File: config.mk
export PLATFORM = asap7
export DESIGN_NAME = ringosc_fcal
export DESIGN_NICKNAME = d
export VERILOG_FILES = /design/src/rtl/ringosc_fcal.sv
export SDC_FILE = /design/constraint.sdc
export NUM_CORES = 1
export LEC_CHECK = 0
export ABC_CLOCK_PERIOD_IN_PS = 640
export BUFFER_PORTS_ARGS = -buffer_cell BUFx4_ASAP7_75t_R
export CORE_MARGIN = 0.5
export CORE_UTILIZATION = 57
export CORNER = BC
export CTS_BUF_LIST = BUFx16f_ASAP7_75t_R
export CTS_CLUSTER_DIAMETER = 10
export CTS_CLUSTER_SIZE = 16
export DETAILED_ROUTE_END_ITERATION = 7
export PLACE_DENSITY = 0.78
export SETUP_SLACK_MARGIN = 5.0
export SLEW_MARGIN = 25
export SYNTH_ARGS = -nofsm -noshare
export SYNTH_HDL_FRONTEND = slang
export SYNTH_SLANG_ARGS = --single-unit
export TNS_END_PERCENT = 30
File: constraint.sdc
# times in ps, capacitances in fF
create_clock -name clk -period 640 [get_ports clk]
set_clock_uncertainty 10 [all_clocks]
set_input_delay 32 -clock clk [delete_from_list [all_inputs] [get_ports clk]]
set_output_delay 32 -clock clk [all_outputs]
set_load 2 [all_outputs]
File: src/rtl/ringosc_fcal.sv
// Ring-oscillator frequency calibration: SAR search of the supply DAC code, then hold or +/-1 LSB tracking.
// Latency: SETTLE+WIN+1 cycles per measurement; done pulses NBIT measurements after start acceptance.
// Backpressure: none; start is ignored while busy, osc_tick is counted every COUNT cycle it is high.
module ringosc_fcal #(
   parameter int NBIT   = 6,
   parameter int CNTW   = 16,
   parameter int WIN    = 1024,
   parameter int SETTLE = 64,
   parameter int TOL    = 8
) (
   input  logic            clk,
   input  logic            rst,
   input  logic            start,
   input  logic            track_en,
   input  logic [CNTW-1:0] target,
   input  logic            osc_tick,
   output logic [NBIT-1:0] code,
   output logic            busy,
   output logic            done,
   output logic            lock,
   output logic [CNTW-1:0] count
);

   localparam int BW = (NBIT > 1) ? $clog2(NBIT) : 1;
   localparam logic [NBIT-1:0]   CODE_MSB = NBIT'(1) << (NBIT - 1);
   localparam logic [NBIT-1:0]   CODE_MAX = '1;
   localparam logic [CNTW-1:0]   CNT_MAX  = '1;
   localparam logic [BW-1:0]     BIT_TOP  = BW'(NBIT - 1);
   localparam logic [31:0]       SET_LAST = 32'(SETTLE - 1);
   localparam logic [31:0]       WIN_LAST = 32'(WIN - 1);
   localparam logic signed [CNTW:0] TOLS  = (CNTW + 1)'(TOL);

   typedef enum logic [2:0] {
      S_IDLE, S_SETTLE, S_COUNT, S_DECIDE, S_HOLD, S_TRACK
   } state_t;

   state_t                 state, nstate;
   logic                   trk;        // measurement loop is tracking, not searching
   logic [BW-1:0]          bidx;       // trial bit of the SAR search
   logic [CNTW-1:0]        tgt;        // latched target
   logic [CNTW-1:0]        cnt;        // tick counter of the current window
   logic [31:0]            tmr;        // cycle timer for SETTLE and COUNT phases
   logic                   accept;
   logic signed [CNTW:0]   diff;       // cnt - tgt without wrap at either end
   logic                   in_band;
   logic [NBIT-1:0]        code_nxt;

   // start is honoured in any state where no search is running
   assign accept  = start & ~busy;
   assign diff    = $signed({1'b0, cnt}) - $signed({1'b0, tgt});
   assign in_band = (diff <= TOLS) && (diff >= -TOLS);

   // code to apply on the edge leaving DECIDE: SAR bit resolution or a saturating tracking step
   always_comb begin
      code_nxt = code;
      if (!trk) begin
         if (cnt > tgt) code_nxt[bidx] = 1'b0;
         if (bidx != '0) code_nxt[bidx - 1'b1] = 1'b1;
      end else if (diff < -TOLS) begin
         if (code != CODE_MAX) code_nxt = code + 1'b1;
      end else if (diff > TOLS) begin
         if (code != '0) code_nxt = code - 1'b1;
      end
   end

   // state register
   always_ff @(posedge clk) begin
      if (rst) state <= S_IDLE;
      else     state <= nstate;
   end

   // next-state logic; an accepted start always restarts the search from SETTLE
   always_comb begin
      nstate = state;
      if (accept) begin
         nstate = S_SETTLE;
      end else begin
         case (state)
            S_IDLE:   nstate = S_IDLE;
            S_SETTLE: if (tmr == SET_LAST) nstate = S_COUNT;
            S_COUNT:  if (tmr == WIN_LAST) nstate = S_DECIDE;
            S_DECIDE: begin
               if (!trk) begin
                  if (bidx != '0)   nstate = S_SETTLE;
                  else if (track_en) nstate = S_TRACK;
                  else               nstate = S_HOLD;
               end else begin
                  nstate = track_en ? S_SETTLE : S_HOLD;
               end
            end
            S_HOLD:   if (track_en) nstate = S_SETTLE;
            S_TRACK:  nstate = track_en ? S_SETTLE : S_HOLD;
            default:  nstate = S_IDLE;
         endcase
      end
   end

   // datapath: timers, tick counter, code, and the registered status outputs
   always_ff @(posedge clk) begin
      if (rst) begin
         code  <= CODE_MSB;
         busy  <= 1'b0;
         done  <= 1'b0;
         lock  <= 1'b0;
         count <= '0;
         bidx  <= BIT_TOP;
         tgt   <= '0;
         cnt   <= '0;
         tmr   <= '0;
         trk   <= 1'b0;
      end else begin
         done <= 1'b0;
         if (accept) begin
            tgt  <= target;
            code <= CODE_MSB;
            busy <= 1'b1;
            bidx <= BIT_TOP;
            trk  <= 1'b0;
            lock <= 1'b0;
            tmr  <= '0;
         end else begin
            case (state)
               S_SETTLE: begin
                  if (tmr == SET_LAST) begin
                     tmr <= '0;
                     cnt <= '0;
                  end else begin
                     tmr <= tmr + 32'd1;
                  end
               end
               S_COUNT: begin
                  tmr <= (tmr == WIN_LAST) ? '0 : tmr + 32'd1;
                  if (osc_tick && cnt != CNT_MAX) cnt <= cnt + 1'b1;
               end
               S_DECIDE: begin
                  count <= cnt;
                  lock  <= in_band;
                  code  <= code_nxt;
                  tmr   <= '0;
                  if (!trk) begin
                     if (bidx != '0) begin
                        bidx <= bidx - 1'b1;
                     end else begin
                        done <= 1'b1;
                        busy <= 1'b0;
                        trk  <= track_en;
                     end
                  end else if (track_en) begin
                     tgt <= target;
                  end
               end
               S_HOLD: begin
                  if (track_en) begin
                     tgt <= target;
                     trk <= 1'b1;
                     tmr <= '0;
                  end
               end
               S_TRACK: begin
                  tgt <= target;
                  trk <= 1'b1;
                  tmr <= '0;
               end
               default: ;
            endcase
         end
      end
   end

endmodule
==> results of run 1 <==
-- cell type report --
cell class / instances / area, um^2
multi-input cells: 516 / 55.0
clock buffers: 10 / 3.21
flip-flops and latches: 96 / 28.0
clock inverters: 6 / 0.423
well taps: 90 / 2.62
repair buffers: 46 / 4.68
inverters: 62 / 2.71
fillers: 784 / 53.6
-- routing by layer --
metal | global-route usage | up-vias
M1 | - | 2574
M7 | 0 | -
M3 | 0.245 | 334
M2 | 0.267 | 3559
M4 | 0.0279 | 52
M5 | 0.0256 | 0
M6 | 0 | 0
-- registers in the layout, indices dropped and copies added, names as in the netlist --
| register | cells |
|---|---|
| busy | 1 |
| tmr | 32 |
| bidx | 3 |
| state | 3 |
| lock | 1 |
| cnt | 16 |
| count | 16 |
| done | 1 |
| code | 6 |
| tgt | 16 |
| trk | 1 |
-- stage by stage --
step,power [mW],hold WS (ps)
floorplan,0.365,30.9
global route,0.631,6.53
finish,0.618,7.57
detailed placement,0.380,32.8
global placement,0.378,32.6
CTS,0.617,6.21
-- power groups by stage --
| stage | clock network [mW] | registers [mW] | logic, mW |
|---|---|---|---|
| detailed placement | 0 | 0.254 | 0.126 |
| floorplan | 0 | 0.251 | 0.113 |
| global route | 0.250 | 0.248 | 0.132 |
| finish | 0.243 | 0.247 | 0.127 |
| global placement | 0 | 0.254 | 0.125 |
| CTS | 0.243 | 0.248 | 0.127 |
-- worst paths after layout --
kind              startpoint  endpoint  slack (ps)  cells after the start
setup / recovery      cnt[0]    cnt[6]         210                     12
hold / removal           rst    cnt[3]           8                      2
setup reg to reg      cnt[0]    cnt[6]         210                     12
hold reg to reg      bidx[2]   bidx[2]          34                      1
-- logic make-up (layout without fill, tap and decap cells) --
group	Yosys count	count (layout)	share of synthesized area
compound gates	202	202	0.264
buf+inv	90	124	0.0546
fa+ha+maj	4	4	0.00681
flops	96	96	0.319
simple gates	271	271	0.285
xor+xnor	39	39	0.0712
-- synthesized netlist by cell type, drive strengths merged (2+ instances only) --
cell type	n
AO21	62
BUF	28
NAND2	63
AO31	3
OA21	14
AO221	4
XNOR2	24
NAND3	3
AO22	5
MAJ	3
OR5	4
AND2	32
XOR2	15
DFFHQN	96
AO211	2
NOR2	11
INV	62
OA31	3
AND4	14
AND5	7
OR2	23
AOI211	4
NOR3	3
OR4	19
OR3	37
OAI21	16
AND3	55
OA211	52
AOI21	27
AO32	6
-- critical path, stage by stage (launching register included) --
cell      delay (ps)
DFFHQNx1          54
OR4x1             43
OR3x1             30
OR2x2             25
OR3x2             32
OR3x1             33
OR3x1             36
OR4x1             31
AO21x1            15
AND2x2            27
NAND2x1           46
OR3x1             24
AOI21x1            7
==> Flow_metrics.wiki, run 1 <==
{| class="wikitable"
! Metric !! Value
|-
| Routed wirelength normalized by instance count || roughly 2.1 um
|-
| Non-Filler Cell Area, Final || 96.7 um^2
|-
| Most common flop cell mapped by yosys || DFFHQNx1
|-
| Worst Hold Class || in2reg
|-
| Ratio of routed vias to standard cells || 7.89
|-
| Total inserted antenna cells || 0
|-
| Post-CTS Resized || 0
|-
| Internal power || 446 uW
|-
| DR WL M3 || between 800 and 900 um
|-
| Area growth from synthesis to layout || 10.1%
|-
| Number of library cell types mapped by synthesis || 38
|-
| Net total in the final layout || 753
|-
| First-pass GRT wire length || 2750 um
|-
| Number of non-filler instances in the completed layout || 826
|-
| Core Util, Final || 0.643
|-
| Most frequent cells in the layout || DFFHQNx1, INVx1, NAND2x1
|-
| Pre-CTS setup slack || ~210 ps
|-
| Layout cell share with drive strength beyond 1 || 0.319
|-
| Post-detailed-route count of antenna-violating nets || 0
|-
| Number of DRC markers in iteration 0 || about 200
|-
| Total wire length after detailed routing || 1700 um
|-
| Transition at the pin with the smallest max-transition slack || 151 ps
|-
| Synthesized netlist net count || 724
|-
| Vias in the first global route || 5,957
|-
| CP Capture Type || flip-flop
|-
| Maximum clock insertion buffer count || 2
|-
| Fin worst setup slack || 210 ps
|-
| Pin count of the biggest net entering global routing || 35
|-
| Mapped cell area || 87.8 um^2
|-
| Instance area after placement || 93.0 um^2
|-
| Detailed-routing iteration count for the pre-antenna-repair pass || 4
|-
| Gate Count Post-Synth || ~700
|-
| Clock period minus worst slack || 430 ps
|-
| Leading cell type in the layout, fill and taps excluded || DFFHQNx1
|-
| Part of the power in the clock network || 0.393
|-
| Row Count || 45
|-
| Post-cts hold buffer count || 0
|-
| DRC violation count after routing || 0
|-
| Max-capacitance violation count || 0
|-
| Register bit total from synthesis || 96
|-
| Initial Util || 0.584
|-
| Fraction of registers with async set/reset || 0
|-
| Kind of critical path || reg2reg
|-
| Top layer used by detailed routing || M5
|-
| Endpoint required time on the critical path || 663 ps
|-
| Sequential share of the synthesized area || 0.319
|-
| Total clock buffers created by CTS || 9
|-
| Arrival @ worst endpoint || 453 ps
|-
| Sw frac || 0.277
|-
| Tightest slew margin relative to the limit || 0.527
|-
| Number of failing setup endpoints in the final timing report || 0
|-
| Yosys top cell by area || DFFHQNx1
|-
| Top-level I/O count || 46
|-
| Count of input and output buffers || 45
|-
| Clock tree from TritonCTS || done
|-
| Routed M4 length || approximately 120 um
|-
| Total placed cells including tap cells || ~800
|-
| Setup TNS after final layout || 0 ps
|-
| Portion of total power attributed to combinational logic || 0.206
|-
| Clock transition at the registers of the reported paths || 11 ps
|-
| Via count of the routed design || 6,519
|-
| Overall die height || 13.4 um
|-
| Number of levels the H-tree was split into || 3
|-
| Setup crit start kind || flip-flop
|-
| Total number of clock tree sinks || 96
|-
| Reported leakage power || 68.1 nW
|-
| Ys Warns || 1
|-
| Highest attainable clock frequency || 2330 MHz
|-
| Flop pwr share || 0.401
|-
| Die outline width || 13.4 um
|-
| Overall fraction of global-route tracks in use || 0.117
|-
| Cell types occupying the most area after synthesis || DFFHQNx1, OA211x2, NAND2x1
|-
| Count of buffers added by post-CTS timing repair for setup || 0
|-
| M2 routed wirelength after detailed routing || 651 um
|-
| Post-DP HPWL || roughly 1300 um
|-
| Synthesized area per cell || between 0.1 and 0.15 um^2
|-
| Fraction of post-synthesis cell area in the top cell type by area || 0.319
|-
| Final worst path period share || 0.671
|-
| Sum of overflow across all layers after global routing || 0
|-
| Clock latency at the later pin of the worst-skew pair || 40 ps
|-
| Clk Tree Root Cell || BUFx16f
|-
| Status || completed
|-
| Unrepaired setup endpoints after global routing || no
|-
| Die ar. || 180 um^2
|-
| Power density cells || 6390 mW/mm^2
|-
| Switching pwr || 171 uW
|-
| CP Max Fanout || 17
|-
| Count of endpoints failing hold in the final timing report || 0
|-
| Count of pins over their slew limit || 0
|-
| Peak VDD IR || 2.92 mV
|-
| Last weighted congestion value of the routability-driven placer || 0.601
|-
| Core area || 150 um^2
|}
Note: power is estimated with default switching activity, not from simulation.
==> run 2: changes to the inputs <==
- ABC_CLOCK_PERIOD_IN_PS: 640 -> 449
- clock period: 640 -> 449 ps (I/O delays scaled with it)
==> run 2 against run 1 <==
Setup slack got worse by 180 ps. Worst hold slack got worse by 6.3 ps. Clock-buffer cell count decreased by 1. Routed wire length increased by 1.2%. Die area unchanged. Register-to-register slack got worse by 180 ps. Non-clock buffer count increased by 19. Power increased by 41%. Largest cell class unchanged. Highest routed layer is now M7.
==> Flow_metrics.wiki, run 2 (synthesis results as in run 1) <==
{| class="wikitable"
! Metric !! Value
|-
| Most frequent cells in the layout || DFFHQNx1, INVx1, NAND2x1
|-
| Vias in the first global route || 6,034 (+1.3%)
|-
| Clk Tree Root Cell || BUFx16f
|-
| Leading cell type in the layout, fill and taps excluded || DFFHQNx1
|-
| Post-CTS Resized || 0 (unchanged)
|-
| Ratio of routed vias to standard cells || 7.89 (about the same)
|-
| Total inserted antenna cells || 0 (unchanged)
|-
| Count of endpoints failing hold in the final timing report || 0 (unchanged)
|-
| Peak VDD IR || 2.90 mV (-0.86%)
|-
| Die ar. || 180 um^2 (unchanged)
|-
| CP max stage cell || DFFHQNx1
|-
| Reported leakage power || 68.9 nW (+1.1%)
|-
| Most frequent cell on the critical path || OR3x1
|-
| Last weighted congestion value of the routability-driven placer || 0.609 (+1.4%)
|-
| Highest attainable clock frequency || 2410 MHz (+3.3%)
|-
| Overall die height || 13.4 um (unchanged)
|-
| Tightest slew margin relative to the limit || 0.592 (+0.0650)
|-
| Final worst path period share || 0.926 (+0.255)
|-
| Clock transition at the registers of the reported paths || 12 ps (about the same)
|-
| Core area || 150 um^2 (unchanged)
|-
| Via count of the routed design || 6,668 (+2.3%)
|-
| Clock latency at the later pin of the worst-skew pair || 39 ps (about the same)
|-
| Kind of critical path || reg2reg
|-
| Max-capacitance violation count || 0 (unchanged)
|-
| Number of failing setup endpoints in the final timing report || 0 (unchanged)
|-
| Worst Hold Class || in2reg
|-
| Count of buffers added by post-CTS timing repair for setup || 0 (unchanged)
|-
| Top-level I/O count || 46 (unchanged)
|-
| Post-detailed-route count of antenna-violating nets || 0 (unchanged)
|-
| First-pass GRT wire length || 2730 um (-0.80%)
|-
| Layout cell share with drive strength beyond 1 || 0.338 (+0.0185)
|-
| Count of pins over their slew limit || 0 (unchanged)
|-
| Cell class contributing the biggest share of worst-path delay || simple AND/OR/NAND/NOR gates
|-
| Routed wirelength normalized by instance count || 2.03 um (-1.0%)
|-
| Count of input and output buffers || 45 (unchanged)
|-
| Overall fraction of global-route tracks in use || 0.117 (about the same)
|-
| Unrepaired setup endpoints after global routing || no
|-
| Buf/Inv on CP || 0 (unchanged)
|-
| Clock tree from TritonCTS || done
|-
| Transition at the pin with the smallest max-transition slack || 130 ps (-20.8 ps)
|-
| Arrival @ worst endpoint || 435 ps (-17 ps)
|-
| Status || completed
|-
| Maximum clock insertion buffer count || 2 (unchanged)
|-
| CP Max Fanout || 6 (-11)
|-
| Number of DRC markers in iteration 0 || 157 (-21%)
|-
| Clock period minus worst slack || 416 ps (-13.9 ps)
|-
| Power density cells || 8890 mW/mm^2 (+39%)
|-
| Detailed-routing iteration count for the pre-antenna-repair pass || 4 (unchanged)
|-
| Post-cts hold buffer count || 16 (+16)
|-
| Number of flip-flops under the largest register name || 32 (unchanged)
|-
| Area growth from synthesis to layout || 11.5%
|-
| Endpoint required time on the critical path || 468 ps (-194 ps)
|-
| Sum of overflow across all layers after global routing || 0 (unchanged)
|-
| Number of levels the H-tree was split into || 3 (unchanged)
|-
| DRC violation count after routing || 0 (unchanged)
|-
| Post-DP HPWL || 1240 um (-0.93%)
|-
| Total wire length after detailed routing || 1720 um (+1.2%)
|-
| Total clock buffers created by CTS || 9 (unchanged)
|-
| Setup crit start kind || flip-flop
|-
| Row Count || 45 (unchanged)
|-
| Highest cell delay on the worst timing path || 45 ps (-9 ps)
|-
| Critical Path, Cell by Cell || OR3x1 > OR4x1 > OR5x1 > OR4x1 > OR4x1 > OR3x1 > OR3x1 > OR3x1 > OR3x1 > XOR2x2 > AND2x4
|-
| Pin count of the biggest net entering global routing || 35 (unchanged)
|-
| Setup TNS after final layout || 0 ps (unchanged)
|-
| Net total in the final layout || 772 (+2.5%)
|-
| Die outline width || 13.4 um (unchanged)
|-
| Pre-CTS setup slack || 35.3 ps (-179 ps)
|-
| Register bank with the most flops || tmr
|-
| Total number of clock tree sinks || 96 (unchanged)
|-
| Initial Util || 0.584 (unchanged)
|-
| CP Capture Type || flip-flop
|-
| Fin worst setup slack || 33.2 ps (-177 ps)
|}
## run 2: changes by cell type in the layout (fill, tap and decap cells not counted)
cell | before | now
BUFx2 | 0 | 16
BUFx3 | 1 | 4
INVx6 | 1 | 3
BUFx16f | 10 | 9
INVx1 | 64 | 63
INVx3 | 0 | 1
INVx5 | 1 | 0
## run 2: layout make-up
| type | count | area [um^2] |
|---|---|---|
| flip-flops and latches | 96 | 28.0 |
| clock inverters | 7 | 0.583 |
| fillers | 768 | 52.3 |
| multi-input cells | 516 | 55.0 |
| repair buffers | 65 | 6.11 |
| clock buffers | 9 | 2.89 |
| well taps | 90 | 2.62 |
| inverters | 62 | 2.71 |
## run 2: power breakdown
group	total [mW]	switching (mW)	internal, mW	leakage, nW
logic	0.185	0.0925	0.0929	49.9
registers	0.353	0.0149	0.338	15.6
clock network	0.333	0.141	0.191	3.36
## run 2: worst paths after layout
path | start | endpoint | slack, ps | cells past startpoint
setup / recovery | tmr[0] | tmr[31] | 33 | 11
hold / removal | target[15] | tgt[15] | 1 | 2
setup reg to reg | tmr[0] | tmr[31] | 33 | 11
hold reg to reg | bidx[2] | bidx[2] | 33 | 1
## run 2: layer usage
metal / vias to the layer above / wire length, um / global-route usage
M6: 2 / 0 / 0
M7: - / 2 / 0.00160
M5: 2 / 47 / 0.0342
M4: 58 / 136 / 0.0223
M1: 2612 / - / -
M3: 366 / 880 / 0.248
M2: 3628 / 651 / 0.259
## run 2: per-stage QoR
stage	utilization	power, mW	cell area, um^2	instances	hold slack (ps)
2_1_floorplan	-	0.520	87.8	702	23.5
3_3_place_gp	0.621	0.540	93.3	813	32.4
3_5_place_dp	0.621	0.543	93.3	813	33.1
4_1_cts	0.652	0.872	97.9	845	1.31
5_1_grt	0.652	0.888	97.9	845	0.541
6_report	0.652	0.871	97.9	845	1.24
